[src/rtl/mem_lane_sched_pkg.sv]
// mem_lane_sched_pkg
// Shared types and defaults for the two-lane data-memory access scheduler.
//   sched_state_e : scheduler FSM states (IDLE, ISSUE1, ISSUE2, DONE)
//   lane_req_t    : one captured lane request {req, wr, addr, wdata}
//   DEF_ADDR_BASE / DEF_N_WORDS : default data window
//   OOR_DATA      : load result returned for an out-of-window or misaligned lane
package mem_lane_sched_pkg;

  typedef enum logic [1:0] {
    IDLE   = 2'd0,
    ISSUE1 = 2'd1,
    ISSUE2 = 2'd2,
    DONE   = 2'd3
  } sched_state_e;

  localparam logic [31:0] DEF_ADDR_BASE = 32'h1000_0000;
  localparam int          DEF_N_WORDS   = 4;
  localparam logic [31:0] OOR_DATA      = 32'h0000_0020;

  typedef struct packed {
    logic        req;
    logic        wr;
    logic [31:0] addr;
    logic [31:0] wdata;
  } lane_req_t;

endpackage

[src/rtl/mem_lane_sched_if.sv]
// mem_lane_sched_if
// Bundle of all non-clock signals of the scheduler: the two MEM-stage lanes,
// the pipeline stall, the per-lane results and the single data-memory port.
//   modport slave  : the scheduler (consumes lane requests, drives results and memory port)
//   modport master : pipeline + data memory side (drives requests and Dato_Mem_out)
//
// Handshake: a bundle is accepted in the cycle where the scheduler is idle and
// req_1 | req_2 is high; stall then stays high until the result cycle, in which
// rvalid_k pulses for one cycle for every requested lane. Lane inputs presented
// while stall is high are ignored, so the pipeline simply keeps them steady.
interface mem_lane_sched_if;
  logic        req_1, req_2;
  logic        wr_1, wr_2;
  logic [31:0] addr_1, addr_2;
  logic [31:0] wdata_1, wdata_2;
  logic        stall;
  logic        rvalid_1, rvalid_2;
  logic [31:0] rdata_1, rdata_2;
  logic        err_1, err_2;
  logic        Mem_rd_n, Mem_wr_n;
  logic [31:0] Dir_Mem;
  logic [31:0] Dato_Mem_in;
  logic [31:0] Dato_Mem_out;

  modport slave (
    input  req_1, req_2, wr_1, wr_2, addr_1, addr_2, wdata_1, wdata_2, Dato_Mem_out,
    output stall, rvalid_1, rvalid_2, rdata_1, rdata_2, err_1, err_2,
           Mem_rd_n, Mem_wr_n, Dir_Mem, Dato_Mem_in
  );

  modport master (
    output req_1, req_2, wr_1, wr_2, addr_1, addr_2, wdata_1, wdata_2, Dato_Mem_out,
    input  stall, rvalid_1, rvalid_2, rdata_1, rdata_2, err_1, err_2,
           Mem_rd_n, Mem_wr_n, Dir_Mem, Dato_Mem_in
  );
endinterface

[src/rtl/mem_lane_addr_chk.sv]
// mem_lane_addr_chk
// Combinational address check for one lane: the access is legal when it is
// word aligned and falls inside [ADDR_BASE, ADDR_BASE + 4*N_WORDS).
//   addr : byte address to check
//   ok   : 1 = legal access
module mem_lane_addr_chk
  import mem_lane_sched_pkg::*;
#(
  parameter logic [31:0] ADDR_BASE = DEF_ADDR_BASE,
  parameter int          N_WORDS   = DEF_N_WORDS
) (
  input  logic [31:0] addr,
  output logic        ok
);
  // Upper bound kept in 33 bits so a window ending at 2^32 does not wrap.
  localparam logic [32:0] WIN_END = {1'b0, ADDR_BASE} + (33'(N_WORDS) << 2);

  assign ok = (addr[1:0] == 2'b00) &&
              (addr >= ADDR_BASE) &&
              ({1'b0, addr} < WIN_END);
endmodule

[src/rtl/mem_lane_sched.sv]
// mem_lane_sched
// Two-lane data-memory access scheduler. Accepts one bundle of up to two
// load/store requests while idle and serializes them onto the single memory
// port in program order (lane 1 first), stalling the pipeline until the
// results pulse out together in the DONE cycle.
//   clk, rst_n : clock (rising edge), asynchronous active-low reset
//   bus        : mem_lane_sched_if.slave (lanes, stall, results, memory port)
//   state_dbg  : current FSM state, for observation
// Optional feature: define MEM_LANE_SCHED_FWD_EN to forward lane-1 store data
// to a lane-2 load of the same address, skipping the second memory access.
module mem_lane_sched
  import mem_lane_sched_pkg::*;
#(
  parameter logic [31:0] ADDR_BASE = DEF_ADDR_BASE,
  parameter int          N_WORDS   = DEF_N_WORDS
) (
  input  logic                clk,
  input  logic                rst_n,
  mem_lane_sched_if.slave     bus,
  output sched_state_e        state_dbg
);

  sched_state_e state, state_d;

  lane_req_t in_1, in_2;
  lane_req_t cap_1, cap_2;
  logic      cap_fwd;
  logic      fwd_in;

  logic [31:0] chk_addr_1, chk_addr_2;
  logic        ok_1, ok_2;

  // Issue lane selected for the next cycle's memory access
  lane_req_t iss;
  logic      iss_ok;

  logic        rd_n_q, wr_n_q, rd_n_d, wr_n_d;
  logic [31:0] dir_q, dir_d, dout_q, dout_d;
  logic [31:0] rdata_1_q, rdata_2_q;

  assign in_1 = {bus.req_1, bus.wr_1, bus.addr_1, bus.wdata_1};
  assign in_2 = {bus.req_2, bus.wr_2, bus.addr_2, bus.wdata_2};

  // While idle the checkers look at the incoming bundle; afterwards at the
  // captured one, so ok_k always describes the lane currently being handled.
  assign chk_addr_1 = (state == IDLE) ? in_1.addr : cap_1.addr;
  assign chk_addr_2 = (state == IDLE) ? in_2.addr : cap_2.addr;

  mem_lane_addr_chk #(.ADDR_BASE(ADDR_BASE), .N_WORDS(N_WORDS)) u_chk_1 (
    .addr (chk_addr_1),
    .ok   (ok_1)
  );

  mem_lane_addr_chk #(.ADDR_BASE(ADDR_BASE), .N_WORDS(N_WORDS)) u_chk_2 (
    .addr (chk_addr_2),
    .ok   (ok_2)
  );

`ifdef MEM_LANE_SCHED_FWD_EN
  assign fwd_in = in_1.req && in_1.wr && ok_1 &&
                  in_2.req && !in_2.wr && ok_2 &&
                  (in_1.addr == in_2.addr);
`else
  assign fwd_in = 1'b0;
  // Lane-1 store data is only needed by the forwarding path.
  logic unused_cap_1_wdata;
  assign unused_cap_1_wdata = ^cap_1.wdata;
`endif

  // Next state and the memory-port values that will be registered for it.
  always_comb begin
    state_d = state;
    iss     = '0;
    iss_ok  = 1'b0;
    rd_n_d  = 1'b1;
    wr_n_d  = 1'b1;
    dir_d   = 32'h0;
    dout_d  = dout_q;

    case (state)
      IDLE: begin
        if (in_1.req || in_2.req) state_d = in_1.req ? ISSUE1 : ISSUE2;
      end
      ISSUE1:  state_d = (cap_2.req && !cap_fwd) ? ISSUE2 : DONE;
      ISSUE2:  state_d = DONE;
      DONE:    state_d = IDLE;
      default: state_d = IDLE;
    endcase

    // ISSUE1 is only ever entered from IDLE; ISSUE2 from IDLE (lane-2-only
    // bundle) or from ISSUE1 (captured lane 2).
    if (state_d == ISSUE1) begin
      iss    = in_1;
      iss_ok = ok_1;
    end else if (state_d == ISSUE2) begin
      iss    = (state == IDLE) ? in_2 : cap_2;
      iss_ok = ok_2;
    end

    if (state_d == ISSUE1 || state_d == ISSUE2) begin
      dir_d = iss.addr;
      if (iss_ok) begin
        if (iss.wr) begin
          wr_n_d = 1'b0;
          dout_d = iss.wdata;
        end else begin
          rd_n_d = 1'b0;
        end
      end
    end
  end

  always_ff @(posedge clk or negedge rst_n) begin
    if (!rst_n) begin
      state     <= IDLE;
      cap_1     <= '0;
      cap_2     <= '0;
      cap_fwd   <= 1'b0;
      rd_n_q    <= 1'b1;
      wr_n_q    <= 1'b1;
      dir_q     <= 32'h0;
      dout_q    <= 32'h0;
      rdata_1_q <= 32'h0;
      rdata_2_q <= 32'h0;
    end else begin
      state  <= state_d;
      rd_n_q <= rd_n_d;
      wr_n_q <= wr_n_d;
      dir_q  <= dir_d;
      dout_q <= dout_d;

      if (state == IDLE && (in_1.req || in_2.req)) begin
        cap_1   <= in_1;
        cap_2   <= in_2;
        cap_fwd <= fwd_in;
      end

      // Results are captured at the end of the lane's ISSUE cycle; store
      // lanes leave rdata untouched unless the address was illegal.
      if (state == ISSUE1) begin
        if (!ok_1)           rdata_1_q <= OOR_DATA;
        else if (!cap_1.wr)  rdata_1_q <= bus.Dato_Mem_out;
`ifdef MEM_LANE_SCHED_FWD_EN
        if (cap_fwd)         rdata_2_q <= cap_1.wdata;
`endif
      end

      if (state == ISSUE2) begin
        if (!ok_2)           rdata_2_q <= OOR_DATA;
        else if (!cap_2.wr)  rdata_2_q <= bus.Dato_Mem_out;
      end
    end
  end

  assign bus.stall = (state == IDLE && (in_1.req || in_2.req)) ||
                     (state == ISSUE1) || (state == ISSUE2);

  assign bus.rvalid_1 = (state == DONE) && cap_1.req;
  assign bus.rvalid_2 = (state == DONE) && cap_2.req;
  assign bus.err_1    = bus.rvalid_1 && !ok_1;
  assign bus.err_2    = bus.rvalid_2 && !ok_2;

  assign bus.rdata_1     = rdata_1_q;
  assign bus.rdata_2     = rdata_2_q;
  assign bus.Mem_rd_n    = rd_n_q;
  assign bus.Mem_wr_n    = wr_n_q;
  assign bus.Dir_Mem     = dir_q;
  assign bus.Dato_Mem_in = dout_q;

  assign state_dbg = state;

endmodule

[src/flat_wrapper.sv]
// flat-port wrapper written by rule: the top's interface ports become plain ports
module mem_lane_sched_flat import mem_lane_sched_pkg::*;
#(
  parameter logic [31:0] ADDR_BASE = DEF_ADDR_BASE,
  parameter int          N_WORDS   = DEF_N_WORDS
)
  (clk, rst_n, state_dbg, bus_req_1, bus_req_2, bus_wr_1, bus_wr_2, bus_addr_1, bus_addr_2, bus_wdata_1, bus_wdata_2, bus_Dato_Mem_out, bus_stall, bus_rvalid_1, bus_rvalid_2, bus_rdata_1, bus_rdata_2, bus_err_1, bus_err_2, bus_Mem_rd_n, bus_Mem_wr_n, bus_Dir_Mem, bus_Dato_Mem_in);
  mem_lane_sched_if bus_i ();
  input  logic clk;
  input  logic rst_n;
  output sched_state_e state_dbg;
  input wire logic [$bits(bus_i.req_1)-1:0] bus_req_1;
  input wire logic [$bits(bus_i.req_2)-1:0] bus_req_2;
  input wire logic [$bits(bus_i.wr_1)-1:0] bus_wr_1;
  input wire logic [$bits(bus_i.wr_2)-1:0] bus_wr_2;
  input wire logic [$bits(bus_i.addr_1)-1:0] bus_addr_1;
  input wire logic [$bits(bus_i.addr_2)-1:0] bus_addr_2;
  input wire logic [$bits(bus_i.wdata_1)-1:0] bus_wdata_1;
  input wire logic [$bits(bus_i.wdata_2)-1:0] bus_wdata_2;
  input wire logic [$bits(bus_i.Dato_Mem_out)-1:0] bus_Dato_Mem_out;
  output wire logic [$bits(bus_i.stall)-1:0] bus_stall;
  output wire logic [$bits(bus_i.rvalid_1)-1:0] bus_rvalid_1;
  output wire logic [$bits(bus_i.rvalid_2)-1:0] bus_rvalid_2;
  output wire logic [$bits(bus_i.rdata_1)-1:0] bus_rdata_1;
  output wire logic [$bits(bus_i.rdata_2)-1:0] bus_rdata_2;
  output wire logic [$bits(bus_i.err_1)-1:0] bus_err_1;
  output wire logic [$bits(bus_i.err_2)-1:0] bus_err_2;
  output wire logic [$bits(bus_i.Mem_rd_n)-1:0] bus_Mem_rd_n;
  output wire logic [$bits(bus_i.Mem_wr_n)-1:0] bus_Mem_wr_n;
  output wire logic [$bits(bus_i.Dir_Mem)-1:0] bus_Dir_Mem;
  output wire logic [$bits(bus_i.Dato_Mem_in)-1:0] bus_Dato_Mem_in;
  assign bus_i.req_1 = bus_req_1;
  assign bus_i.req_2 = bus_req_2;
  assign bus_i.wr_1 = bus_wr_1;
  assign bus_i.wr_2 = bus_wr_2;
  assign bus_i.addr_1 = bus_addr_1;
  assign bus_i.addr_2 = bus_addr_2;
  assign bus_i.wdata_1 = bus_wdata_1;
  assign bus_i.wdata_2 = bus_wdata_2;
  assign bus_i.Dato_Mem_out = bus_Dato_Mem_out;
  assign bus_stall = bus_i.stall;
  assign bus_rvalid_1 = bus_i.rvalid_1;
  assign bus_rvalid_2 = bus_i.rvalid_2;
  assign bus_rdata_1 = bus_i.rdata_1;
  assign bus_rdata_2 = bus_i.rdata_2;
  assign bus_err_1 = bus_i.err_1;
  assign bus_err_2 = bus_i.err_2;
  assign bus_Mem_rd_n = bus_i.Mem_rd_n;
  assign bus_Mem_wr_n = bus_i.Mem_wr_n;
  assign bus_Dir_Mem = bus_i.Dir_Mem;
  assign bus_Dato_Mem_in = bus_i.Dato_Mem_in;
  mem_lane_sched #(.ADDR_BASE(ADDR_BASE), .N_WORDS(N_WORDS)) u_core (.clk(clk), .rst_n(rst_n), .bus(bus_i), .state_dbg(state_dbg));
endmodule
[config.mk]
export PLATFORM = asap7
export DESIGN_NAME = mem_lane_sched_flat
export DESIGN_NICKNAME = d
export VERILOG_FILES = /design/src/rtl/mem_lane_sched_pkg.sv /design/src/rtl/mem_lane_sched_if.sv /design/src/rtl/mem_lane_addr_chk.sv /design/src/rtl/mem_lane_sched.sv /design/src/flat_wrapper.sv
export SDC_FILE = /design/constraint.sdc
export NUM_CORES = 1
export LEC_CHECK = 0
export BUFFER_PORTS_ARGS = -buffer_cell BUFx2_ASAP7_75t_R
export CAP_MARGIN = 20
export CORE_ASPECT_RATIO = 1.2
export CORE_MARGIN = 1
export CORE_UTILIZATION = 50
export CORNER = TC
export DETAILED_ROUTE_END_ITERATION = 10
export PLACE_DENSITY = 0.87
export SETUP_SLACK_MARGIN = 5.0
export SLEW_MARGIN = 20
export SYNTH_ARGS = -nofsm -noshare
export SYNTH_HDL_FRONTEND = slang
export SYNTH_SLANG_ARGS = --single-unit
[constraint.sdc]
# times in ps, capacitances in fF
create_clock -name clk -period 285 [get_ports clk]
set_input_delay 14.25 -clock clk [delete_from_list [all_inputs] [get_ports clk]]
set_output_delay 14.25 -clock clk [all_outputs]
set_load 0.5 [all_outputs]
; Word level (Yosys, flattened, before mapping)
; Cells that the tools add are included.
[op_classes]
order_cmp = 4
eq_ne = 7
muxes = 22
n_reduce_logical = 21
[op_table]
columns = cell, n
row1 = 32-bit 2-to-1 mux, 7
row2 = 65-bit 2-to-1 mux, 3
row3 = 32-bit by 29-bit >= comparator with 1-bit output (second input constant), 2
row4 = 32-bit by 29-bit < comparator with 1-bit output (second input constant), 2
row5 = 1-bit logical AND, 9
row6 = 1-bit 2-to-1 mux, 9
row7 = 2-bit one-hot mux with 4 select lines, 1
row8 = 2-bit equality test (second input constant), 3
row9 = 2-bit logical NOT, 3
row10 = 2-bit by 1-bit equality test with 1-bit output (second input constant), 2
row11 = 1-bit logical OR, 4
row12 = 2-bit 2-to-1 mux, 2
row13 = 2-bit != test (second input constant), 2
row14 = 2-bit AND reduction, 2
row15 = 3-bit AND reduction, 1
row16 = 1-bit logical NOT, 2
[word_totals]
regBits = 232
input_bits = 166
output_inout_bits = 137
word_cells = 68

; Depth between registers and ports, before layout
; Gate-level depths: netlist of run 1.
[depth]
ltp_word = 9
ltp_mapped = 9
depth_no_buf = 6

; Modules after synthesis
; From an unflattened synthesis of run 1, not the netlist that was laid out.
[unflattened]
hier_cells = 1167
hier_area_um2 = 167.262
[modules_own_cells]
columns = module, instances, cells_each, area_each_um2, seq_area_each_um2
row1 = mem_lane_sched, 1, 1145, 164.987, 87.947
row2 = mem_lane_addr_chk, 2, 11, 1.137, 0.000

; Worst setup path after synthesis of run 1
; OpenSTA, ideal clock, no wires.
[synth_timing]
kind = flip-flop to flip-flop
start = register u_core.state[1] (netlist: u_core.state_dbg[1])
end = register u_core.dout_q[22] (netlist: u_core.bus.Dato_Mem_in[22])
setup_time_ps = 18.8
t_arrival_ps = 309.5
required_ps = 266.2
slack_ps = -43.3
stages_incl_launch_ff = 9
path_buffers = 2
synth_period_minus_slack_ps = 328.3
cell_sequence = DFFASRHQNx1 -> NAND2x1 -> BUFx2 -> AOI21x1 -> OR4x1 -> AOI221x1 -> BUFx6f -> OR3x1 -> OA21x2
[synth_between]
elab_chain_len = 8
word_cells_on_any_way = 27
classes_between = order compare: 4 / eq/ne: 5 / mux: 9 / reduce/logical: 9
[synth_rtl]
columns = element, line
row1 = "start, declared", mem_lane_sched.sv:23  ; sched_state_e state, state_d;
row2 = "start signal, assigned", mem_lane_sched.sv:126  ; state <= state_d;
row3 = 2-bit logical NOT, -
row4 = 32-bit 2-to-1 mux, mem_lane_sched.sv:47  ; assign chk_addr_2 = (state == IDLE) ? in_2.addr : cap_2.addr;
row5 = 32-bit by 29-bit >= comparator with 1-bit output / 2-bit logical NOT (equally long branches), "mem_lane_addr_chk.sv:19, mem_lane_addr_chk.sv:18"
row6 = 1-bit logical AND, mem_lane_addr_chk.sv:18  ; assign ok = (addr[1:0] == 2'b00) &&
row7 = 1-bit logical AND, mem_lane_addr_chk.sv:19  ; (addr >= ADDR_BASE) &&
row8 = 1-bit 2-to-1 mux, mem_lane_sched.sv:95  ; end else if (state_d == ISSUE2) begin
row9 = 1-bit 2-to-1 mux, mem_lane_sched.sv:92  ; if (state_d == ISSUE1) begin
row10 = 3-bit AND reduction (no source line), -
row11 = "end signal, assigned", mem_lane_sched.sv:130  ; dout_q <= dout_d;
row12 = "end, declared", mem_lane_sched.sv:38  ; logic [31:0] dir_q, dir_d, dout_q, dout_d;
; Several ways; a longest one is shown, not always the timed one.
; A chain may end at the register's enable or synchronous reset.

; Final worst setup path of run 1
[layout_timing]
start = register u_core.state[1] (netlist: u_core.state_dbg[1])
end = output port bus_err_1
[layout_between]
elab_chain_len = 7
word_cells_on_any_way = 11
classes_between = order compare: 2 / eq/ne: 1 / mux: 1 / reduce/logical: 7
[layout_rtl]
columns = element, line
row1 = 2-bit logical NOT, mem_lane_sched.sv:46  ; assign chk_addr_1 = (state == IDLE) ? in_1.addr : cap_1.addr;
row2 = 32-bit 2-to-1 mux, mem_lane_sched.sv:46
row3 = 32-bit by 29-bit >= comparator with 1-bit output / 2-bit logical NOT (equally long branches), "mem_lane_addr_chk.sv:19, mem_lane_addr_chk.sv:18"
row4 = 1-bit logical AND, mem_lane_addr_chk.sv:18
row5 = 1-bit logical AND, mem_lane_addr_chk.sv:19
row6 = 1-bit logical NOT, -
row7 = 1-bit logical AND *, mem_lane_sched.sv:160  ; assign bus.err_1 = bus.rvalid_1 && !ok_1;
row8 = "end, declared", flat_wrapper.sv:26  ; output wire logic [$bits(bus_i.err_1)-1:0] bus_err_1;
; Mark *: on every way between the ends. The rest lies on a longest branch, timed or not.

==> metrics.md, run 1 <==
| Metric | Value |
|---|---|
| Slew HR | `approximately 64%` |
| GRT overflow | `0` |
| DIE WIDTH | `between 15 and 20 um` |
| Lkg Pwr | `just over 200 nW` |
| Share of layout cells above drive strength 1 | `about 53%` |
| Global-route M3 utilization | `about a third` |
| Reg clk slew, reported paths | `~19 ps` |
| Final setup vio count | `230` |
| Crit path from | `u_core.state_dbg[1]` |
| R2R Path Start | `u_core.state_dbg[1]` |
| Ant diodes | `0` |
| Final Instance Area | `261 sq um` |
| M4 Track Usage GR | `4.05%` |
| Synthesized area | `~160 sq um` |
| Slew @ Worst Pin | `115 ps` |
| Largest net degree at the start of global routing | `63` |
| Seq/Total Area, Yosys | `between 50% and 60%` |
| Hpwl dp | `roughly 3100 um` |
| CP Max Fanout | `9` |
| Vias per cell | `7.17` |
| Starting DRT DRC Count | `484` |
| Post-route setup TNS | `-10104 ps` |
| Post-Route WL | `about 6600 um` |
| CTS max path bufs | `3` |
| Syn avg cell area | `0.150 sq um` |
| RSZ-0062 raised after global routing | `true` |
| Placed Area | `a little over 200 sq um` |
| Final worst slack | `-131 ps` |
| Synth-to-layout area growth | `62.3%` |
| WL/cell | `between 2 and 3 um` |
| Top cell type's share of synthesized area | `a little over half` |
| Sink Count | `230` |
| M2 WL | `1570 um` |
| Worst setup EP type | `primary output` |
| Tmin final | `416 ps` |
| Pwr dens | `roughly 16000 mW/mm^2` |
| Clock Tree Root | `BUFx4` |
| Layout Nets | `about 2500` |
| Max-Cap Viols | `0` |
| Chip height | `between 20 and 25 um` |
| CTS tree | `done` |
| Fill count | `around 1100` |
| Post-synth cell types | `31` |
| Global Route Usage Sum | `about 15%` |
| Worst min-delay path class | `primary input to flop` |
| Hold Fails Final Rpt | `0` |
| H-tree Lvls | `1` |
| Area of the multi-input gates | `61.0 sq um` |
| Largest area contributor in the netlist | `DFFASRHQNx1` |
| Drt pass-1 iters | `4` |
| Starting Density | `roughly 50%` |
| DR WL M4 | `around 1000 um` |
| Fin crit share | `146%` |
| Vias in the first global route | `14500` |
| Storage cell area | `87.2 sq um` |
| DRT antenna net count | `0` |
| Die footprint | `roughly 400 sq um` |
| Arr. time, crit path | `402 ps` |
| DRC viols | `0` |
| # rows | `between 70 and 80` |
| Required time worst endpoint | `approximately 270 ps` |
| Post-synthesis register bit count | `230` |
| First-pass GRT wire length | `7830 um` |
| RePlAce Congestion | `~0.60` |
| M2 Use GR | `32.0%` |
| Worst Hold Launch | `bus_addr_1[1]` |
| M3 Wirelength | `3470 um` |
| Peak supply drop | `around 8500 uV` |
| Area contributors post-synth | `DFFASRHQNx1, NOR2x1, AO21x1` |
| Core Area | `317 sq um` |
| Vias | `~18000` |
| Setup CP Type | `flop to primary output` |
| Failing checks | `setup timing` |
| Slew Viols, Final | `0` |
| IO Count | `a little over 300` |
| Status | `complete, but fails checks` |
| Startpoint Class | `flop` |
| Clock latency on the worst-skew pair | `105 ps` |
| Clock skew | `~12 ps` |
| Worst R2R Setup Slack | `-93 ps` |
| Cts bufs inserted | `26` |
| Post-synthesis cell count | `~1100` |
| Yosys warnings | `1` |
| Dpl ws | `-35.4 ps` |
| Core Util, Final | `about 82%` |
| Max Freq | `around 2.4 GHz` |
| IO buf count | `~300` |
| Global route hottest layer | `M3` |
## timing repair
| item | CTS | global route |
|---|---|---|
| endpoints found under the hold margin | 459 | 179 |
| resized for setup | 11 | 13 |
| gates cloned | 5 | 2 |
| pin swaps | 5 | 7 |
| setup endpoints to repair | 230 | 233 |
| hold buffers | 368 | 303 |
| setup buffers | 3 | 2 |
## synth_stat cells, drive strengths merged
cell type,instances
AOI21,3
AND4,10
OR5,5
AND5,3
DFFASRHQN,230
OR3,38
AO32,98
AO22,30
AO21,133
OR4,14
INV,144
AOI22,4
AND3,11
OAI22,1
BUF,80
AND2,8
TIEHI,1
AO33,2
AOI221,1
OR2,33
NOR3,4
OAI21,3
OA21,38
NOR2,135
NAND2,43
## report_power, final
group          total, W  internal, W  leakage [nW]  switching [W]
combinational   0.00211      0.00106           162        0.00106
sequential      0.00130      0.00111          36.2       0.000193
clock          0.000789     0.000434          8.86       0.000355
total           0.00420      0.00260           207        0.00160
## layout make-up
cell class,instances,share of cell area [%]
Clock buffer,40,2.49
Tap cell,144,1.61
Timing Repair Buffer,1101,32.8
Multi-Input combinational cell,617,23.4
Tie cell,230,3.86
Inverter,144,2.42
Sequential cell,230,33.4
Clock inverter,1,0.0280
## per-layer routing
layer	part of all wire, %	up-vias
M1	-	6005
M2	24	9104
M3	53	2385
M4	15	467
M5	7.9	12
M6	0.091	10
M7	0.50	-
## flip-flops by register name (all words and copies together), names as in the netlist
signal,cells
u_core.cap_2,66
u_core.bus.Dato_Mem_in,32
u_core.bus.Dir_Mem,32
u_core.bus.rdata_1,32
u_core.bus.rdata_2,32
u_core.cap_1,32
u_core.state_dbg,2
u_core.bus.Mem_rd_n,1
u_core.bus.Mem_wr_n,1
## layout by cell type, fill, tap and decap left out, types with 3 or more instances in the layout
cell type / count
AND2x2: 6
AND3x1: 10
AND4x1: 10
AND5x1: 3
AO21x1: 131
AO22x2: 29
AO32x1: 98
AOI21x1: 3
AOI22x1: 4
BUFx10: 5
BUFx2: 977
BUFx3: 83
BUFx4: 4
BUFx6f: 40
BUFx8: 28
DFFASRHQNx1: 230
INVx1: 144
NAND2x1: 42
NOR2x1: 135
NOR3x1: 4
OA21x2: 38
OAI21x1: 3
OR2x2: 32
OR3x1: 38
OR4x1: 14
OR5x1: 4
TIEHIx1: 230
## worst paths after layout
path	to	depth (start not counted)
worst max-delay path	bus_err_1	10
worst min-delay path	u_core.bus.Dir_Mem[1]	6
worst max register to register	u_core.bus.rdata_1[14]	11
worst min register to register	u_core.bus.rdata_1[5]	1
max in group asynchronous	u_core.cap_2[35]	9
min in group asynchronous	u_core.bus.Dato_Mem_in[6]	7
## kinds of logic after synthesis
| kind of cell | after synthesis | synth area share (%) |
|---|---|---|
| AND/OR/NAND/NOR | 304 | 17.1 |
| AO/OA/AOI/OAI | 313 | 20.7 |
| flip-flops | 230 | 54.3 |
| other | 1 | 0.0272 |
| buffers and inverters | 224 | 7.84 |
## critical path, cell delays in order, from the launching register on
cell	delay [ps]
DFFASRHQNx1	74
NAND2x2	26
BUFx6f	26
NOR3x1	13
AO32x1	36
BUFx3	22
AND2x4	21
BUFx12f	17
OR3x1	28
INVx1	13
BUFx3	18
## per-stage QoR
step / power (W) / cells / hold WS [ps]
6_report: 0.00420 / 2507 / 2.44
2_1_floorplan: 0.00259 / 1301 / -12.4
3_5_place_dp: 0.00306 / 1781 / 19.9
4_1_cts: 0.00393 / 2198 / -51.3
3_3_place_gp: 0.00303 / 1781 / 20.4
5_1_grt: 0.00428 / 2507 / -1.49
(Power assumes the default switching activity.)
==> run 2: changes to the inputs <==
SETUP_SLACK_MARGIN = 40.0   (was 5.0)
==> run 2 against run 1 <==
Net effect: the run still ends with setup timing unresolved; global-route usage increased by 1.9 points; maximum frequency decreased by 2.1%; sequential cell count unchanged; hold slack got worse by 1.8 ps; routed wire length increased by 16%; critical path depth unchanged; clock-buffer cell count increased by 5; first-iteration DRC count increased by 36%; via count increased by 7.9%; core utilization increased by 6.7 points; register-to-register slack got worse by 33 ps; clock power increased by 7.4%; critical endpoint unchanged.
==> metrics.md, run 2 (synthesis results as in run 1) <==
| Metric | Value |
|---|---|
| Largest net degree at the start of global routing | `72 (+14%)` |
| Fin crit share | `149% (+3.1 points)` |
| Switch share | `38.5% (+0.34 points)` |
| WL/cell | `2.97 um (+13%)` |
| CTS tree | `done` |
| Setup CP Type | `flop to primary output` |
| CTS max path bufs | `3 (unchanged)` |
| Clock skew | `9.79 ps (-2.29 ps)` |
| Vias | `19400 (+7.9%)` |
| CP peak stage delay | `76 ps (+3 ps)` |
| DIE WIDTH | `18.4 um (unchanged)` |
| GRT overflow | `0 (unchanged)` |
| Fill count | `895 (-15%)` |
| Area of the multi-input gates | `66.2 sq um (+8.6%)` |
| Pwr dens | `18000 mW/mm^2 (+12%)` |
| CP bufs+invs | `5 (unchanged)` |
| Max FFs per register | `66 (unchanged)` |
| Crit path from | `u_core.state_dbg[0]` |
| Crit path cell chain | `NAND2x2, BUFx6f, NOR3x1, AO32x1, BUFx3, AND2x4, BUFx6f, OR3x1, INVx1, BUFx3` |
| Final setup vio count | `233 (+1.3%)` |
| R2R Path Start | `u_core.state_dbg[0]` |
| Dpl ws | `-31.1 ps (+4.30 ps)` |
| Final worst slack | `-140 ps (-8.71 ps)` |
| Placed insts | `1797 (+0.90%)` |
| Final Non-Filler Cells | `2593 (+3.4%)` |
| Worst R2R Setup Slack | `-125 ps (-33 ps)` |
| Most common cell after layout, fill and taps aside | `BUFx2` |
| IO buf count | `302 (unchanged)` |
| Slew Viols, Final | `0 (unchanged)` |
| Hold Fails Final Rpt | `0 (unchanged)` |
| RR Endpoint | `u_core.bus.Dato_Mem_in[25]` |
| Worst Hold Launch | `bus_wdata_2[14]` |
| Max Freq | `2.35 GHz (-2.1%)` |
| P_sw | `0.00195 W (+22%)` |
| Share of layout cells above drive strength 1 | `58.3% (+5.1 points)` |
| Chip height | `21.6 um (unchanged)` |
| Hold Path Depth | `6 (unchanged)` |
| Worst setup EP type | `primary output` |
| Cts bufs inserted | `27 (+3.8%)` |
| Internal | `0.00312 W (+20%)` |
| H-tree Lvls | `1 (unchanged)` |
| Starting DRT DRC Count | `659 (+36%)` |
| Drt pass-1 iters | `4 (unchanged)` |
| RePlAce Congestion | `0.600 (-0.63%)` |
| Layout Nets | `2596 (+3.2%)` |
| IO Count | `303 (unchanged)` |
| Combinational Power Share | `56.9% (+6.6 points)` |
| DR WL M4 | `1240 um (+23%)` |
| WHS Endpoint | `u_core.cap_2[14]` |
| Sink Count | `230 (unchanged)` |
| Startpoint Class | `flop` |
| Ant diodes | `0 (unchanged)` |
| Peak supply drop | `10300 uV (+21%)` |
| # rows | `72 (unchanged)` |
| Clock latency on the worst-skew pair | `104 ps (about the same)` |
| Max-Cap Viols | `0 (unchanged)` |
| Status | `complete, but fails checks` |
| Storage cell area | `87.2 sq um (unchanged)` |
| Clk network pwr share | `16.7% (-2.1 points)` |
| Vias per cell | `7.48 (+4.3%)` |
| FF-to-FF path depth | `13 (+2)` |
| Worst min-delay path class | `primary input to flop` |
| Core Area | `317 sq um (unchanged)` |
| Failing checks | `setup timing` |
| M3 Wirelength | `4010 um (+15%)` |
| Arr. time, crit path | `411 ps (+9 ps)` |
| First-pass GRT wire length | `8660 um (+11%)` |
| Sequential share of power | `26.4% (-4.5 points)` |
| CP Max Fanout | `5 (-4)` |
| Required time worst endpoint | `271 ps (about the same)` |
| Slew HR | `61.2% (-2.7 points)` |
| Post-route setup TNS | `-18616 ps (-8512 ps)` |
| Global Route Usage Sum | `17.3% (+1.9 points)` |
| Clock Tree Root | `BUFx4` |
| M2 WL | `1700 um (+8.0%)` |
| Reg with most FFs | `u_core.cap_2` |
| Post-Route WL | `7700 um (+16%)` |
| Tmin final | `425 ps (+8.71 ps)` |
| Lkg Pwr | `245 nW (+18%)` |
| Starting Density | `50.7% (unchanged)` |
| Hpwl dp | `3110 um (-0.17%)` |
| RSZ-0062 raised after global routing | `true` |
| Synth-to-layout area growth | `75.6%` |
| Die footprint | `397 sq um (unchanged)` |
| Critical Path Slowest Stage Cell | `DFFASRHQNx1` |
| Vias in the first global route | `15700 (+8.4%)` |
| DRC viols | `0 (unchanged)` |
| Commonest non-fill, non-tap cells in the layout | `BUFx2, DFFASRHQNx1, TIEHIx1, INVx1, AO21x1` |
| Reg clk slew, reported paths | `19 ps (about the same)` |
| Top cell family by delay on the critical path | `buffers and inverters` |
| Slew @ Worst Pin | `124 ps (+8.73 ps)` |
| DRT antenna net count | `0 (unchanged)` |
[run 2: per-stage QoR]
stage | utilization [%] | hold WS [ps] | total power, W | instance area [sq um]
final | 89.0 | 0.646 | 0.00508 | 282
after CTS | 79.2 | -53.9 | 0.00442 | 251
after detailed placement | 64.6 | 20.3 | 0.00311 | 205
after global placement | 64.6 | 21.5 | 0.00308 | 205
after floorplan | - | -12.4 | 0.00267 | 173
after global routing | 89.0 | -1.40 | 0.00513 | 282
[run 2: area by class of cell]
class | count | share of cell area [%]
clock buffers | 45 | 2.50
tie cells | 230 | 3.57
clock inverters | 3 | 0.103
repair buffers | 1180 | 35.7
multi-input cells | 617 | 23.5
inverters | 144 | 2.26
flip-flops and latches | 230 | 30.9
well taps | 144 | 1.49
[run 2: power by group through the flow]
| stage | clock network, W | logic [W] | registers (W) |
|---|---|---|---|
| global placement | 0 | 0.00180 | 0.00128 |
| CTS | 0.000817 | 0.00233 | 0.00127 |
| global route | 0.000864 | 0.00292 | 0.00135 |
| floorplan | 0 | 0.00136 | 0.00131 |
| detailed placement | 0 | 0.00182 | 0.00129 |
| finish | 0.000847 | 0.00289 | 0.00134 |
[run 2: per-layer routing]
metal / vias up / part of all wire (%) / GRT usage [%]
M1: 6170 / - / -
M2: 9795 / 22 / 33.6
M3: 2839 / 52 / 39.1
M4: 592 / 16 / 4.74
M5: 6 / 9.6 / 6.59
M6: 4 / 0.013 / 0.0314
M7: - / 0.12 / 0.100
[run 2: worst reg2reg max path, stage delays in order (launching register included)]
cell and delay (ps):
DFFASRHQNx1 76, BUFx3 31, BUFx6f 17, AND2x4 21, BUFx6f 18, BUFx6f 18
BUFx6f 19, BUFx6f 17, AO33x2 41, AND5x2 35, AOI21x1 22, BUFx3 26
BUFx6f 21, OA21x2 25
[run 2: repair_timing]
item,in CTS,in global routing
pin swaps,36,67
resized for setup,127,134
gates cloned,23,9
endpoints found under the setup margin,233,235
hold buffers,381,280
hold endpoints to repair,459,183
setup buffers,30,23
[run 2: how the worst max path moves through the flow]
stage	endpoint	depth (start not counted)	slack, ps
3_5_place_dp	u_core.bus.rdata_1[15]	8	-31
2_1_floorplan	u_core.bus.Dato_Mem_in[22]	9	-40
4_1_cts	bus_err_1	9	-118
3_3_place_gp	u_core.bus.Dato_Mem_in[18]	8	-28
5_1_grt	bus_err_1	10	-147
6_report	bus_err_1	10	-140
==> run 3: changes to the inputs <==
CORE_UTILIZATION = 55   (was 50)
PLACE_DENSITY = 0.9   (was 0.87)
clock period = 465 ps   (was 285 ps; I/O delays follow)
==> run 3 against run 2 <==
Net effect: the flow now finishes without violations; worst setup slack better by 190 ps; hold slack better by 0.49 ps; clock skew is 0.065 ps lower; global-route usage is 1.1 points lower; critical path depth is 2 lower; power is 49% lower; sequential share of layout area is 3.9 points higher; critical path type unchanged; highest routed layer unchanged.
==> metrics.md, run 3 (synthesis results as in run 1) <==
| Metric | Value |
|---|---|
| Vias | `17900 (-7.5%)` |
| Tmin final | `419 ps` |
| Post-Route WL | `6530 um (-15%)` |
| DRC viols | `0 (unchanged)` |
| Peak supply drop | `5240 uV (-49%)` |
| DIE WIDTH | `17.6 um (-4.1%)` |
| Starting DRT DRC Count | `515 (-22%)` |
| CTS tree | `done` |
| Internal | `0.00160 W (-49%)` |
| Clock Tree Root | `BUFx4` |
| Combinational Power Share | `49.0% (-7.9 points)` |
| Post-route setup TNS | `0 ps (+18616 ps)` |
| First-pass GRT wire length | `7590 um (-12%)` |
| CP bufs+invs | `3 (-2)` |
| H-tree Lvls | `1 (unchanged)` |
| Clk network pwr share | `19.2% (+2.5 points)` |
| DRT antenna net count | `0 (unchanged)` |
| Starting Density | `55.4% (+4.8 points)` |
| Sink Count | `230 (unchanged)` |
| Synth-to-layout area growth | `55.9%` |
| Final setup vio count | `0 (-100%)` |
| Core Area | `290 sq um (-8.6%)` |
| # rows | `69 (-4.2%)` |
| Crit path cell chain | `AND4x1, AND5x1, AO32x1, AND2x4, BUFx10, OR3x1, INVx1, BUFx2` |
| Largest net degree at the start of global routing | `107 (+49%)` |
| Worst R2R Setup Slack | `60 ps (+186 ps)` |
| Worst Hold Launch | `bus_wdata_1[23]` |
| Hold Path Depth | `5 (-1)` |
| Share of layout cells above drive strength 1 | `51.2% (-7.1 points)` |
| WL/cell | `2.71 um (-8.7%)` |
| Most common cell after layout, fill and taps aside | `BUFx2` |
| IO buf count | `302 (unchanged)` |
| Max-Cap Viols | `0 (unchanged)` |
| Final worst slack | `45.5 ps (+185 ps)` |
| Lkg Pwr | `193 nW (-21%)` |
| Die footprint | `365 sq um (-8.2%)` |
| Arr. time, crit path | `396 ps (-14 ps)` |
| Vias in the first global route | `14400 (-8.4%)` |
| IO Count | `303 (unchanged)` |
| Startpoint Class | `flop` |
| Worst min-delay path class | `primary input to flop` |
| Clock latency on the worst-skew pair | `104 ps (about the same)` |
| Dpl ws | `61.3 ps (+92.3 ps)` |
| Required time worst endpoint | `442 ps (+171 ps)` |
| Top cell family by delay on the critical path | `simple AND/OR/NAND/NOR gates` |
| Cts bufs inserted | `27 (unchanged)` |
| Ant diodes | `0 (unchanged)` |
| P_sw | `0.000998 W (-49%)` |
| Chip height | `20.7 um (-4.2%)` |
| Fin crit share | `between 90% and 100%` |
| Slew HR | `28.2% (-33 points)` |
| Hpwl dp | `2870 um (-7.8%)` |
| Max FFs per register | `66 (unchanged)` |
| Sequential share of power | `31.8% (+5.4 points)` |
| Vias per cell | `7.45 (-0.51%)` |
| Slew @ Worst Pin | `230 ps (+106 ps)` |
| Clock skew | `9.72 ps (-0.0651 ps)` |
| Setup CP Type | `flop to primary output` |
| Critical Path Slowest Stage Cell | `DFFASRHQNx1` |
| Slew Viols, Final | `0 (unchanged)` |
| Worst setup EP type | `primary output` |
| CTS max path bufs | `3 (unchanged)` |
| RePlAce Congestion | `0.591 (-1.6%)` |
| Layout Nets | `2420 (-6.8%)` |
| CP Max Fanout | `32 (+27)` |
| Max Freq | `between 2 and 2.5 GHz` |
| Drt pass-1 iters | `5 (+1)` |
| GRT overflow | `0 (unchanged)` |
| WHS Endpoint | `u_core.bus.Dato_Mem_in[23]` |
| FF-to-FF path depth | `8 (-5)` |
| Reg clk slew, reported paths | `20 ps (about the same)` |
| Hold Fails Final Rpt | `0 (unchanged)` |
| R2R Path Start | `u_core.state_dbg[0]` |
| Switch share | `38.4% (-0.057 points)` |
| RR Endpoint | `u_core.bus.Dato_Mem_in[11]` |
| Global Route Usage Sum | `16.2% (-1.1 points)` |
| Status | `finished, final reports clean` |
| CP peak stage delay | `69 ps (-8 ps)` |
| Commonest non-fill, non-tap cells in the layout | `BUFx2, DFFASRHQNx1, TIEHIx1, INVx1, NOR2x1` |
| RSZ-0062 raised after global routing | `false` |
| Reg with most FFs | `u_core.cap_2` |
| Pwr dens | `10400 mW/mm^2 (-42%)` |
==> run 3: changes by cell type in the layout (fill, tap and decap cells not counted), sizes merged <==
| cell | previous run | this run |
|---|---|---|
| BUF | 1225 | 1047 |
| INV | 147 | 146 |
| AO21 | 133 | 134 |
| OA21 | 38 | 39 |
==> run 3: stage by stage <==
stage | power [W] | cell area [sq um] | cells | hold WS (ps) | utilization [%]
6_report | 0.00259 | 250 | 2410 | 1.14 | 86.4
5_1_grt | 0.00264 | 250 | 2410 | -1.52 | 86.4
4_1_cts | 0.00235 | 227 | 2091 | -53.6 | 78.2
3_5_place_dp | 0.00173 | 194 | 1689 | 44.9 | 66.8
3_3_place_gp | 0.00171 | 194 | 1689 | 44.7 | 66.8
2_1_floorplan | 0.00157 | 171 | 1301 | -3.42 | -
==> run 3: power by group through the flow <==
stage                     Combinational, W  Sequential [W]  Clock (W)
after floorplan                   0.000771        0.000800          0
after global placement            0.000894        0.000813          0
after detailed placement          0.000910        0.000817          0
after CTS                          0.00106        0.000808   0.000481
after global routing               0.00130        0.000827   0.000510
final                              0.00127        0.000824   0.000499
==> run 3: timing repair <==
action / 4_1_cts / 5_1_grt
hold buffers: 350 / 315
setup endpoints to repair: 2 / 33
endpoints found under the hold margin: 316 / 170
setup buffers: 5 / 2
gates cloned: 0 / 2
pin swaps: 2 / 4
==> run 3: tightest hold or removal path, stage by stage <==
cell and delay [ps]:
BUFx2 15, BUFx2 17, BUFx2 17, AO32x1 23, OA21x2 23
==> run 3: how the worst max path moves through the flow <==
stage	start	end	slack (ps)	cells past startpoint
6_report	u_core.cap_1[43]	bus_err_1	46	8
5_1_grt	u_core.cap_1[43]	bus_err_1	35	8
3_3_place_gp	u_core.state_dbg[0]	u_core.bus.rdata_2[0]	69	6
2_1_floorplan	u_core.state_dbg[1]	u_core.bus.Dato_Mem_in[22]	137	8
4_1_cts	u_core.state_dbg[1]	bus_err_1	41	8
3_5_place_dp	u_core.state_dbg[0]	u_core.bus.rdata_2[16]	61	6
==> run 3: cell type report <==
class	count	area (sq um)
clock buffer	45	6.87
tie	230	10.1
multi-input combinational	619	61.2
timing repair buffer	1002	74.5
clock inverter	2	0.160
inverter	144	6.30
tap	138	4.02
sequential	230	87.2
fill	862	39.4
==> run 3: metal layers <==
| layer | up-vias | wire length, um | GRT usage (%) |
|---|---|---|---|
| M4 | 535 | 1070 | 4.38 |
| M6 | 6 | 2 | 0.0176 |
| M1 | 5822 | - | - |
| M7 | - | 10 | 0.0922 |
| M3 | 2581 | 3430 | 35.2 |
| M5 | 8 | 572 | 6.59 |
| M2 | 8992 | 1450 | 32.9 |
